`src/rtl/rr_arbiter8_if.sv`:
```
// rtl/rr_arbiter8_if.sv - request/grant bundle between requesters and rr_arbiter8
interface rr_arbiter8_if;
  logic [7:0] req;
  logic       done;
  logic [2:0] grant_idx;
  logic       grant_en;
  logic       timeout_flag;

  // master: requester side; slave: arbiter side
  modport master (
    output req,
    output done,
    input  grant_idx,
    input  grant_en,
    input  timeout_flag
  );

  modport slave (
    input  req,
    input  done,
    output grant_idx,
    output grant_en,
    output timeout_flag
  );
endinterface

```
`src/rtl/rr_arbiter8.sv`:
```
// rtl/rr_arbiter8.sv - eight-way round-robin arbiter with hold timeout and one-cycle gap
module rr_arbiter8 #(
  parameter int unsigned TIMEOUT = 16
) (
  input  logic          clk,
  input  logic          rst,
  rr_arbiter8_if.slave  bus
);

  typedef enum logic [1:0] {
    IDLE  = 2'd0,
    GRANT = 2'd1,
    GAP   = 2'd2
  } state_t;

  localparam bit          TO_EN   = (TIMEOUT != 0);
  localparam logic [15:0] TO_LAST = 16'(TIMEOUT - 1);

  state_t      state, state_nx;
  logic [2:0]  ptr, ptr_nx;
  logic [2:0]  idx, idx_nx;
  logic        en, en_nx;
  logic        flag, flag_nx;
  logic [15:0] cnt, cnt_nx;

  logic        win_vld;
  logic [2:0]  win_idx;
  logic        own_req;
  logic        to_hit;
  logic        rel;

  // Descending scan so the candidate closest to ptr is assigned last and wins.
  always_comb begin
    win_vld = 1'b0;
    win_idx = ptr;
    for (int k = 7; k >= 0; k--) begin
      if (bus.req[ptr + 3'(k)]) begin
        win_vld = 1'b1;
        win_idx = ptr + 3'(k);
      end
    end
  end

  assign own_req = bus.req[idx];
  assign to_hit  = TO_EN && (cnt == TO_LAST);
  assign rel     = bus.done || !own_req || to_hit;

  always_comb begin
    state_nx = state;
    ptr_nx   = ptr;
    idx_nx   = idx;
    en_nx    = en;
    flag_nx  = 1'b0;
    cnt_nx   = cnt;

    case (state)
      IDLE, GAP: begin
        if (win_vld) begin
          idx_nx   = win_idx;
          en_nx    = 1'b1;
          cnt_nx   = 16'd0;
          state_nx = GRANT;
        end else begin
          en_nx    = 1'b0;
          state_nx = IDLE;
        end
      end
      GRANT: begin
        // Saturate so a disabled timeout can never alias to a match.
        cnt_nx = (cnt == 16'hFFFF) ? cnt : cnt + 16'd1;
        if (rel) begin
          en_nx    = 1'b0;
          ptr_nx   = idx + 3'd1;
          flag_nx  = to_hit && !bus.done && own_req;
          state_nx = GAP;
        end
      end
      default: begin
        en_nx    = 1'b0;
        state_nx = IDLE;
      end
    endcase
  end

  always_ff @(posedge clk or posedge rst) begin
    if (rst) begin
      state <= IDLE;
      ptr   <= 3'd0;
      idx   <= 3'd0;
      en    <= 1'b0;
      flag  <= 1'b0;
      cnt   <= 16'd0;
    end else begin
      state <= state_nx;
      ptr   <= ptr_nx;
      idx   <= idx_nx;
      en    <= en_nx;
      flag  <= flag_nx;
      cnt   <= cnt_nx;
    end
  end

  assign bus.grant_idx    = idx;
  assign bus.grant_en     = en;
  assign bus.timeout_flag = flag;

endmodule

```
`src/flat_wrapper.sv`:
```
// flat-port wrapper written by rule: the top's interface ports become plain ports
module rr_arbiter8_flat 
#(
  parameter int unsigned TIMEOUT = 16
)
  (clk, rst, bus_req, bus_done, bus_grant_idx, bus_grant_en, bus_timeout_flag);
  rr_arbiter8_if bus_i ();
  input  logic clk;
  input  logic rst;
  input wire logic [$bits(bus_i.req)-1:0] bus_req;
  input wire logic [$bits(bus_i.done)-1:0] bus_done;
  output wire logic [$bits(bus_i.grant_idx)-1:0] bus_grant_idx;
  output wire logic [$bits(bus_i.grant_en)-1:0] bus_grant_en;
  output wire logic [$bits(bus_i.timeout_flag)-1:0] bus_timeout_flag;
  assign bus_i.req = bus_req;
  assign bus_i.done = bus_done;
  assign bus_grant_idx = bus_i.grant_idx;
  assign bus_grant_en = bus_i.grant_en;
  assign bus_timeout_flag = bus_i.timeout_flag;
  rr_arbiter8 #(.TIMEOUT(TIMEOUT)) u_core (.clk(clk), .rst(rst), .bus(bus_i));
endmodule
```
`config.mk`:
```
export PLATFORM = ihp-sg13g2
export DESIGN_NAME = rr_arbiter8_flat
export DESIGN_NICKNAME = d
export VERILOG_FILES = /design/src/rtl/rr_arbiter8_if.sv /design/src/rtl/rr_arbiter8.sv /design/src/flat_wrapper.sv
export SDC_FILE = /design/constraint.sdc
export NUM_CORES = 1
export LEC_CHECK = 0
export BUFFER_PORTS_ARGS = -buffer_cell sg13g2_buf_2
export CAP_MARGIN = 20
export CORE_AREA = 35 35 146 149
export DETAILED_ROUTE_END_ITERATION = 16
export DIE_AREA = 0 0 181 184
export HOLD_SLACK_MARGIN = 0.03
export SYNTH_ARGS = -nofsm -noshare
export SYNTH_HDL_FRONTEND = slang
export SYNTH_SLANG_ARGS = --single-unit
export TNS_END_PERCENT = 1
```
`constraint.sdc`:
```
create_clock -name clk -period 2.2 [get_ports clk]
set_clock_uncertainty 0.1 [all_clocks]
set_input_delay 0.22 -clock clk [delete_from_list [all_inputs] [get_ports clk]]
set_output_delay 0.22 -clock clk [all_outputs]
set_load 0.01 [all_outputs]
```
# Word-level counts from Yosys, hierarchy flattened
# Cells that the tools add are included.
# word_totals
ff_bits	26
input_bits	11
output_inout_bits	5
# classes
addsub	9
order_cmp	9
eq_ne	7
n_mux	45
n_reduce_logical	12
# op_table
op	count
3-bit by 4-bit less-than comparator with 1-bit output, second input constant	9
16-bit two-way mux	2
16-bit one-hot mux with 2 select lines	1
1-bit binary-select mux with 3-bit select	9
3-bit two-way mux	8
1-bit two-way mux	22
16-bit by 1-bit adder with 16-bit output, second input constant	1
16-bit equality test, second input constant	1
16-bit by 4-bit equality test with 1-bit output, second input constant	1
3-bit adder, second input constant	4
3-bit by 1-bit adder with 3-bit output, second input constant	2
3-bit by 2-bit adder with 3-bit output, second input constant	2
2-bit by 1-bit inequality test with 1-bit output, second input constant	2
2-bit one-hot mux with 2 select lines	1
2-bit AND reduction	2
3-bit AND reduction	1
2-bit by 1-bit equality test with 1-bit output, second input constant	1
2-bit equality test, second input constant	1
1-bit logical AND	2
1-bit logical NOT	2
2-bit logical NOT	1
1-bit logical OR	2
2-bit two-way mux	1
2-bit inequality test, second input constant	1
other kinds (3)	3

# Logic depth before layout (Yosys ltp)
# Gate-level depths: netlist of the first run.
# logic_depth
ltp_word	13
depth_mapped	10
depth_no_buf	8

# Worst setup path after synthesis of the first run
# No wires, ideal clock.
# synth_timing
path_type	register -> register
startpoint	reg u_core.ptr[0]
endpoint	reg u_core.cnt[8]
arrival_ns	1.484
path_slack_ns	0.487
path_stages_with_launch	11
n_path_buf	2
period_less_slack_ns	1.713
cell_sequence	dfrbpq_1 buf_16 mux2_1 mux2_2 mux2_2 nor4_2 a21oi_2 a21oi_2 buf_8 o21ai_1 o21ai_1
# synth_between
elab_chain_len	13
# synth_lines
element	line_no	rtl
start, declared	rr_arbiter8.sv:20	logic [2:0] ptr, ptr_nx;
start signal, assigned	rr_arbiter8.sv:95	ptr <= ptr_nx;
3-bit adder	rr_arbiter8.sv:37	if (bus.req[ptr + 3'(k)]) begin
1-bit binary-select mux with 3-bit select	rr_arbiter8.sv:37	
1-bit two-way mux (not written as such)	rr_arbiter8.sv:37	
1-bit two-way mux (7 in series)	rr_arbiter8.sv:37	
1-bit two-way mux *	rr_arbiter8.sv:37	
2-bit by 1-bit inequality test with 1-bit output (no line) *	-	
3-bit AND reduction (no line) *	-	
end signal, assigned	rr_arbiter8.sv:99	cnt <= cnt_nx;
end, declared	rr_arbiter8.sv:24	logic [15:0] cnt, cnt_nx;
# Mark *: on every way between the ends. The rest lies on a longest branch, timed or not. The select of a mux whose other input is x is not followed.
# A chain may end at the register's enable or synchronous reset.

# Final worst setup path of the first run
# layout_timing
startpoint	reg u_core.ptr[0]
endpoint	reg u_core.cnt[11]
# The elaborated chain is that of the path after synthesis.

==> results of run 1 <==
==> layer usage <==
metal	track usage (%)	wire, um	vias up	part of all wire, %
Metal1	-	-	934	-
Metal4	0	192	0	2.9
Metal2	7.03	3540	807	54
Metal5	0	0	-	0
Metal3	4.04	2810	42	43
==> worst max path at each step <==
stage / start / to / slack [ns] / cells past startpoint
floorplan: u_core.ptr[0] / u_core.cnt[8] / 0.49 / 10
global placement: u_core.ptr[0] / u_core.cnt[12] / 0.35 / 10
detailed placement: u_core.ptr[0] / u_core.cnt[12] / 0.29 / 10
CTS: u_core.ptr[0] / u_core.cnt[12] / 0.27 / 10
global route: u_core.cnt[0] / u_core.cnt[12] / 0.10 / 8
finish: u_core.ptr[0] / u_core.cnt[11] / 0.28 / 10
==> cells in the final DEF (no fill, tap or decap) <==
| master | instances |
|---|---|
| a21o_1 | 10 |
| a21oi_1 | 15 |
| a21oi_2 | 2 |
| a221oi_1 | 5 |
| a22oi_1 | 3 |
| and2_1 | 5 |
| and4_1 | 3 |
| buf_1 | 17 |
| buf_2 | 17 |
| buf_4 | 5 |
| dfrbpq_1 | 25 |
| inv_1 | 11 |
| mux2_1 | 17 |
| mux2_2 | 3 |
| mux4_1 | 6 |
| nand2_1 | 14 |
| nand2b_1 | 6 |
| nand3_1 | 10 |
| nand4_1 | 2 |
| nor2_1 | 22 |
| nor2b_1 | 5 |
| nor3_1 | 10 |
| nor4_1 | 5 |
| nor4_2 | 1 |
| o21ai_1 | 36 |
| or2_1 | 1 |
| xnor2_1 | 3 |
| xor2_1 | 4 |
==> flip-flops by register name, indices dropped and copies added (netlist names) <==
signal,cells
u_core.cnt,16
u_core.ptr,3
u_core.bus.grant_en,1
u_core.bus.grant_idx,3
u_core.bus.timeout_flag,1
u_core.state,1
==> stage by stage <==
step,util [%],cell area (sq um),std cells,power (mW)
after floorplan,-,3580,234,1.79
after global placement,30.5,3710,255,1.98
after detailed placement,30.5,3710,255,2.00
after CTS,31.2,3800,263,2.19
after global routing,31.2,3800,263,2.33
final,31.2,3800,263,2.18
==> cell type report <==
cell class,instances,share of cell area (%)
multi-input combinational,188,56.9
timing repair buffer,34,7.31
sequential,25,32.3
clock inverter,3,0.430
inverter,8,1.15
clock buffer,5,1.91
==> where the power goes <==
part,internal (mW),total [mW],switching (mW)
clock,0.0881,0.189,0.101
combinational,0.559,1.15,0.593
sequential,0.748,0.837,0.0889
==> worst register-to-register path, stage delays in order, from the launching register on <==
cell and delay, ns:
dfrbpq_1 0.24, buf_2 0.16, mux2_1 0.19, mux2_2 0.16, mux2_2 0.16, nor4_2 0.20
a21oi_2 0.11, a21oi_2 0.12, buf_1 0.19, o21ai_1 0.11, o21ai_1 0.05
==> logic make-up (layout without fill, tap and decap cells) <==
logic type	Yosys count	count (layout)
and+or+nand+nor	84	84
AOI/OAI and AO/OA	71	71
muxes	26	26
DFF	25	25
buffers and inverters	21	50
xor gates and xnor gates	7	7
==> impl_results.md, run 1 <==
* Initial DRC count at 70
* Max-fanout violation count at 0
* Leakage Power at 534 nW
* WHS Path Cells at 2
* Status: complete, no violations
* Hold-fix buffers, CTS at 0
* Simple-gate share of the synthesized area at 20.6%
* Sequence of cells on the critical path: buf_2, mux2_1, mux2_2, mux2_2, nor4_2, a21oi_2, a21oi_2, buf_1, o21ai_1, o21ai_1
* Synth area leaders: dfrbpq_1, o21ai_1, mux2_1
* Crit-path max cell delay at 0.24 ns
* Nets at 273
* Worst R2R Setup Slack at 0.28 ns
* CTS Buf Count at 5
* Overflow after GRT at 0
* Hold_ws at 0.0665 ns
* Initial core utilization at 29.5%
* Achievable Freq at 521 MHz
* CP max-delay cell: dfrbpq_1
* Die Height at 184 um
* Count leader, synth: o21ai_1
* TritonCTS clock tree: built
* Count of different cell masters after synthesis at 29
* Yosys Warn Count at 1
* Routability cong. at 0.480
* Slew @ Worst Pin at 0.278 ns
* Clk Latency, worst-skew pair at 0.20 ns
* Clk buf depth at 2
* Vias in the first global route at 1740
* Fillers at 816
* Max Cap Viol at 0
* Post-synth top cells: o21ai_1, dfrbpq_1, nor2_1
* Hold Path Origin: bus_done
* Period utilization at 87.2%
* Worst vdd ir at 0.00523 V
* Final WL at 6550 um
* Initial antenna violation count at 0
* First-pass GRT wire length at 10600 um
* Top Family by Delay on Critical Path: multiplexers
* Setup TNS at 0 ns
* Area of the multi-input gates at 2160 sq um
* Die ar. at 33300 sq um
* Via Count at 1783
* Crit path time final at 1.92 ns
* Setup bufs post-CTS at 0
* Wire length per cell at 24.9 um
* Dpl ws at 0.292 ns
* H-tree levels at 2
* Cell area after synthesis at 3580 sq um
* Final setup vio count at 0
* Hold EP: u_core.bus.timeout_flag
* CP arrival at 1.89 ns
* Syn nets at 245
* Share of the synthesized area in the top cell type at 34.2%
* # IOs at 16
* CTS resizes at 0
* Area delta synth->final at 6.03%
* PD cells at 574 nW/um^2
* XOR/XNOR Fraction of Synth Area at 2.84%
* DRC viols at 0
* RSZ-0062 raised after global routing: no
* Syn Inst Count at 234
* Largest fanout on the critical path at 7
* # port buffers at 15
* Synth Register Bits at 25
* Worst hold path class: input port to register
* Register area at 1220 sq um
* Root buf cell: buf_4
* Slew Limit Headroom at 88.9%
* Post-route antenna net violation count at 0
* Core Rows at 29
* CP Buf/Inv Count at 2
* Worst R2R Start: u_core.ptr[0]
* R2r endpoint: u_core.cnt[11]
* Post-synthesis sequential area ratio at 34.2%
* Setup crit end kind: register
* Clock transition at the registers of the reported paths at 0.05 ns
* Largest net degree at the start of global routing at 9
* Detailed Place HPWL at 5150 um
* R2R cell count at 10
* Final Worst Setup Slack at 0.281 ns
* Die X at 181 um
* Area of the core at 12200 sq um
* Multiplexer share of the synthesized area at 16.7%
* Startpoint types: register
* Area leader, netlist: dfrbpq_1
* Compound-Gate Fraction of Synth Area at 20.2%
* Vias per inst at 6.78
* TritonCTS Sinks at 25
* Pre-Repair DR Iteration Count at 4
* Total Routing Usage GR at 2.68%
* Critical path class: register to register
* Avg Inst Size Synth at 15.3 sq um
* Combinational family with the most area after synthesis: simple AND/OR/NAND/NOR gates
* Fraction of layout cells with a size suffix above 1 at 10.6%
* Hold Fails Final Rpt at 0
* Tapcells at 0
* Synth Flop Type: dfrbpq_1
* Fin. max-slew vios at 0
* Ant diodes at 0
* Worst Path Required at 2.17 ns
(Power assumes the default switching activity.)
==> run 2, diff against run 1 <==
--- a/config.mk
+++ b/config.mk
@@ -7,10 +7,12 @@
 export LEC_CHECK = 0
 export BUFFER_PORTS_ARGS = -buffer_cell sg13g2_buf_2
 export CAP_MARGIN = 20
-export CORE_AREA = 35 35 146 149
+export CORE_AREA = 35 35 114 117
+export CTS_BUF_LIST = sg13g2_buf_8 sg13g2_buf_16
 export DETAILED_ROUTE_END_ITERATION = 16
-export DIE_AREA = 0 0 181 184
+export DIE_AREA = 0 0 149 152
 export HOLD_SLACK_MARGIN = 0.03
+export PLACE_DENSITY = 0.78
 export SYNTH_ARGS = -nofsm -noshare
 export SYNTH_HDL_FRONTEND = slang
 export SYNTH_SLANG_ARGS = --single-unit
==> run 2 against run 1 <==
Compared with the run above:
- utilization rose by 33 points
- combinational power barely moved
- critical path depth did not move
- largest power group unchanged
- highest routed layer unchanged
==> impl_results.md, run 2 (synthesis results as in run 1) <==
* Status: complete, no violations
* Area delta synth->final at 7.45%
* Wire length per cell at 24.1 um (-3.1%)
* Slew @ Worst Pin at 0.273 ns (-0.00484 ns)
* Vias per inst at 6.64 (-2.0%)
* Hold Path Origin: bus_done
* Setup TNS at 0 ns (unchanged)
* PD cells at 592 nW/um^2 (+3.1%)
* Die Height at 152 um (-17%)
* Largest net degree at the start of global routing at 9 (unchanged)
* Worst hold path class: input port to register
* Hold-fix buffers, CTS at 0 (unchanged)
* TritonCTS Sinks at 25 (unchanged)
* Via Count at 1754 (-1.6%)
* DP Area at 3710 sq um (+0.15%)
* Fraction of layout cells with a size suffix above 1 at 10.2% (-0.42 points)
* P_sw at 0.794 mW (+1.5%)
* GRT Metal3 Usage at 6.74% (+2.7 points)
* Startpoint types: register
* Tapcells at 0 (unchanged)
* Slew Limit Headroom at 89.1% (+0.19 points)
* Detailed Place HPWL at 5040 um (-2.2%)
* Post-route antenna net violation count at 0 (unchanged)
* Setup bufs post-CTS at 0 (unchanged)
* Achievable Freq at 530 MHz (+1.8%)
* Crit path time final at 1.89 ns (-0.0335 ns)
* Area of the multi-input gates at 2160 sq um (unchanged)
* Worst vdd ir at 0.00336 V (-36%)
* H-tree levels at 2 (unchanged)
* Total Routing Usage GR at 3.76% (+1.1 points)
* Overflow after GRT at 0 (unchanged)
* TritonCTS clock tree: built
* Comb pwr share at 50.8% (-2.1 points)
* Critical path class: register to register
* Clk Latency, worst-skew pair at 0.15 ns (-0.05 ns)
* Initial DRC count at 136 (+94%)
* Power share of the clock group at 12.5% (+3.8 points)
* Sequential power share at 36.6% (-1.8 points)
* Final WL at 6360 um (-2.8%)
* Die X at 149 um (-18%)
* Period utilization at 85.7% (-1.5 points)
* Worst R2R Setup Slack at 0.31 ns (+0.03 ns)
* Max FFs per register at 16 (unchanged)
* Routability cong. at 0.497 (+3.6%)
* Core Rows at 20 (-31%)
* Leakage Power at 149 nW (-72%)
* Fillers at 316 (-61%)
* RSZ-0062 raised after global routing: no
* DRC viols at 0 (unchanged)
* Register area at 1220 sq um (unchanged)
* Area of the core at 5950 sq um (-51%)
* Max Cap Viol at 0 (unchanged)
* Pre-Repair DR Iteration Count at 4 (unchanged)
* CTS resizes at 0 (unchanged)
* Fin. max-slew vios at 0 (unchanged)
* Vias in the first global route at 1740 (unchanged)
* Final Cell Area at 3850 sq um (+1.3%)
* # port buffers at 15 (unchanged)
* Int Pwr at 1.48 mW (+6.3%)
* First-pass GRT wire length at 10100 um (-4.5%)
* Commonest non-fill, non-tap cell in the layout: o21ai_1
* Switching Share at 34.9% (-1.1 points)
* Worst R2R Start: u_core.ptr[0]
* Final setup vio count at 0 (unchanged)
* Crit path from: u_core.ptr[0]
* Ant diodes at 0 (unchanged)
* Most used cells in the layout excluding fill and tap cells: o21ai_1, dfrbpq_1, nor2_1
* Top Usage Layer GRT: Metal2
* Largest reg by FF count: u_core.cnt
* Clk buf depth at 2 (unchanged)
* Nets at 274 (+0.37%)
* Initial core utilization at 60.2% (+31 points)
* Initial antenna violation count at 0 (unchanged)
* Die ar. at 22600 sq um (-32%)
* Root buf cell: buf_8
* Clock transition at the registers of the reported paths at 0.03 ns (-0.02 ns)
* Metal2 Usage GRT at 8.43% (+1.4 points)
* Max-fanout violation count at 0 (unchanged)
* CTS Buf Count at 5 (unchanged)
* Grt Metal4 use at 0% (unchanged)
* # IOs at 16 (unchanged)
* Setup crit end kind: register
* CP arrival at 1.80 ns (-0.09 ns)
* Hold Fails Final Rpt at 0 (unchanged)
* Largest fanout on the critical path at 8 (+1)
* Worst Path Required at 2.11 ns (-0.06 ns)
-- run 2: cell types whose count changed in the layout (fill, tap and decap cells not counted) --
cell,change
buf_4,-5
buf_8,+5
buf_1,+2
buf_2,-1
-- run 2: per-stage QoR --
| step | util [%] | instances | worst slack (ns) | power [mW] | hold WS, ns |
|---|---|---|---|---|---|
| 6_report | 64.6 | 264 | 0.314 | 2.28 | 0.114 |
| 5_1_grt | 64.6 | 264 | 0.181 | 2.42 | 0.109 |
| 4_1_cts | 64.6 | 264 | 0.320 | 2.28 | 0.109 |
| 3_5_place_dp | 62.4 | 256 | 0.338 | 1.99 | 0.203 |
| 3_3_place_gp | 62.4 | 256 | 0.373 | 1.96 | 0.202 |
| 2_1_floorplan | - | 234 | 0.487 | 1.79 | 0.179 |
-- run 2: final timing paths --
check | endpoint | cells past startpoint
worst max-delay path | u_core.cnt[7] | 10
worst min-delay path | u_core.bus.timeout_flag | 2
worst max register to register | u_core.cnt[7] | 10
worst min register to register | u_core.cnt[13] | 2
max in group asynchronous | u_core.cnt[10] | 3
min in group asynchronous | u_core.cnt[2] | 2
-- run 2: area by class of cell --
type | count | area share [%]
multi-input combinational | 188 | 56.2
sequential | 25 | 31.8
timing repair buffer | 35 | 7.36
clock buffer | 5 | 3.07
inverter | 8 | 1.13
clock inverter | 3 | 0.425
-- run 2: metal layers --
layer,part of all wire (%),wire (um)
Metal2,51,3210
Metal3,48,3060
Metal4,1.4,88
Metal5,0,0
-- run 2: critical path, stage by stage (launching register included) --
cell	delay (ns)
dfrbpq_1	0.25
buf_2	0.16
mux2_1	0.19
mux2_1	0.17
mux2_2	0.17
nor4_2	0.18
a21oi_2	0.10
a21oi_2	0.16
buf_1	0.14
o21ai_1	0.08
o21ai_1	0.05
-- run 2: power by group through the flow --
stage	registers [mW]	logic, mW	clock network [mW]
final	0.834	1.16	0.285
after global routing	0.846	1.27	0.304
after CTS	0.835	1.16	0.290
after detailed placement	0.841	1.15	0
after global placement	0.838	1.12	0
after floorplan	0.823	0.969	0
==> run 3, diff against run 2 <==
--- a/config.mk
+++ b/config.mk
@@ -12,7 +12,7 @@
 export DETAILED_ROUTE_END_ITERATION = 16
 export DIE_AREA = 0 0 149 152
 export HOLD_SLACK_MARGIN = 0.03
-export PLACE_DENSITY = 0.78
+export PLACE_DENSITY = 0.81
 export SYNTH_ARGS = -nofsm -noshare
 export SYNTH_HDL_FRONTEND = slang
 export SYNTH_SLANG_ARGS = --single-unit
==> run 3 against run 2 <==
Compared with the run above:
- non-clock buffer count unchanged
- largest cell class unchanged
- critical path type unchanged
- die area did not move
- cell count did not move
==> impl_results.md, run 3 (synthesis results as in run 1) <==
* Ant diodes at 0 (unchanged)
* Hold EP: u_core.bus.timeout_flag
* DRC viols at 0 (unchanged)
* Commonest non-fill, non-tap cell in the layout: o21ai_1
* Clk Latency, worst-skew pair at 0.14 ns (about the same)
* Tapcells at 0 (unchanged)
* Die ar. at 22600 sq um (unchanged)
* Worst hold path class: input port to register
* Vias in the first global route at 1765 (+1.4%)
* Hold Fails Final Rpt at 0 (unchanged)
* Non-filler cells, final at 264 (unchanged)
* Post-route antenna net violation count at 0 (unchanged)
* Total Routing Usage GR at 3.73% (-0.026 points)
* Hold Path Origin: bus_done
* Final setup vio count at 0 (unchanged)
* Crit-path max cell delay at 0.27 ns (+0.02 ns)
* Startpoint types: register
* Final Cell Area at 3850 sq um (unchanged)
* Hold_ws at 0.121 ns (+0.00695 ns)
* Area delta synth->final at 7.45% (unchanged)
* RSZ-0062 raised after global routing: no
* Max-fanout violation count at 0 (unchanged)
* Routability cong. at 0.497 (about the same)
* Worst vdd ir at 0.00924 V (+180%)
* R2R cell count at 10 (unchanged)
* Via Count at 1777 (+1.3%)
* PD cells at 597 nW/um^2 (+0.83%)
* Initial core utilization at 60.2% (unchanged)
* Clock transition at the registers of the reported paths at 0.03 ns (about the same)
* Dpl ws at 0.288 ns (-0.0495 ns)
* R2r endpoint: u_core.cnt[2]
* Setup bufs post-CTS at 0 (unchanged)
* Status: complete, no violations
* Overflow after GRT at 0 (unchanged)
* Final WL at 6460 um (+1.5%)
* Fraction of layout cells with a size suffix above 1 at 10.2% (unchanged)
* Period utilization at 87.9% (+2.2 points)
* Sequence of cells on the critical path: buf_2, mux2_1, mux2_2, mux2_2, nor4_2, a21oi_2, a21oi_2, buf_1, o21ai_1, o21ai_1
* Crit path time final at 1.93 ns (+0.0490 ns)
* Vias per inst at 6.73 (+1.3%)
* Critical path class: register to register
* Pre-Repair DR Iteration Count at 4 (unchanged)
* CTS resizes at 0 (unchanged)
* Wire length per cell at 24.5 um (+1.5%)
* Initial DRC count at 123 (-9.6%)
* TritonCTS clock tree: built
* Detailed Place HPWL at 5090 um (+0.93%)
* CP arrival at 1.85 ns (+0.05 ns)
* Achievable Freq at 517 MHz (-2.5%)
* Final Worst Setup Slack at 0.265 ns (-0.0490 ns)
* First-pass GRT wire length at 10200 um (+1.1%)
* Setup crit end kind: register
* DP Area at 3710 sq um (unchanged)
* Largest reg by FF count: u_core.cnt
* TritonCTS Sinks at 25 (unchanged)
* # IOs at 16 (unchanged)
* Largest net degree at the start of global routing at 9 (unchanged)
* Worst R2R Setup Slack at 0.27 ns (-0.05 ns)
* Max FFs per register at 16 (unchanged)
* Initial antenna violation count at 0 (unchanged)
* Metal4 WL at 131 um (+49%)
* Nets at 274 (unchanged)
* Most used cells in the layout excluding fill and tap cells: o21ai_1, dfrbpq_1, nor2_1
* Slew @ Worst Pin at 0.247 ns (-0.0263 ns)
* Fin. max-slew vios at 0 (unchanged)
* Worst R2R Start: u_core.ptr[0]
* Core Rows at 20 (unchanged)
* # port buffers at 15 (unchanged)
* Area of the core at 5950 sq um (unchanged)
* Hold-fix buffers, CTS at 0 (unchanged)
* H-tree levels at 2 (unchanged)
* Slew Limit Headroom at 90.1% (+1.1 points)
* WHS Path Cells at 2 (unchanged)
* Max Cap Viol at 0 (unchanged)
* Worst Path Required at 2.11 ns (about the same)
* Clk buf depth at 2 (unchanged)
* Metal2 Wirelength at 3220 um (+0.12%)
* CP max-delay cell: dfrbpq_1
* CTS Buf Count at 5 (unchanged)
* Setup TNS at 0 ns (unchanged)
* Die X at 149 um (unchanged)
* Die Height at 152 um (unchanged)
* Metal3 wire length at 3110 um (+1.6%)
* Leakage Power at 152 nW (+1.9%)
* Placed insts at 256 (unchanged)
* Root buf cell: buf_8
* Largest fanout on the critical path at 8 (unchanged)
## run 3: cell counts in the layout (fill, tap and decap cells not counted)
Identical to the previous run, type by type.
## run 3: cell type report
cell class | count | area, sq um
multi-input cells | 188 | 2160
fillers | 304 | 2100
flip-flops and latches | 25 | 1220
repair buffers | 35 | 283
clock buffers | 5 | 118
inverters | 8 | 43.5
clock inverters | 3 | 16.3
## run 3: worst max path at each step
stage                     slack [ns]          start             end
after global routing            0.15  u_core.ptr[0]  u_core.cnt[12]
after CTS                       0.27  u_core.ptr[0]   u_core.cnt[2]
final                           0.27  u_core.ptr[0]   u_core.cnt[2]
after detailed placement        0.29  u_core.ptr[0]   u_core.cnt[2]
after global placement          0.36  u_core.ptr[0]  u_core.cnt[10]
after floorplan                 0.49  u_core.ptr[0]   u_core.cnt[8]
## run 3: critical path: cells and delay by family, from the launching register on
family | cells | cell delay [ns]
AOI/OAI and AO/OA | 4 | 0.40
buffers and inverters | 2 | 0.32
DFF | 1 | 0.27
muxes | 3 | 0.52
and+or+nand+nor | 1 | 0.19
## run 3: metrics by stage
step | total power [mW] | utilization [%]
2_1_floorplan | 1.79 | -
3_3_place_gp | 1.97 | 62.4
3_5_place_dp | 2.01 | 62.4
4_1_cts | 2.30 | 64.6
5_1_grt | 2.43 | 64.6
6_report | 2.30 | 64.6
## run 3: report_power, final
group	internal [mW]	switching, mW
sequential	0.751	0.0861
clock	0.172	0.108
combinational	0.561	0.618
total	1.48	0.812
## run 3: metal layers
| metal | GRT usage, % | share of wire (%) |
|---|---|---|
| Metal2 | 8.06 | 50 |
| Metal3 | 6.94 | 48 |
| Metal4 | 0 | 2.0 |
| Metal5 | 0 | 0 |
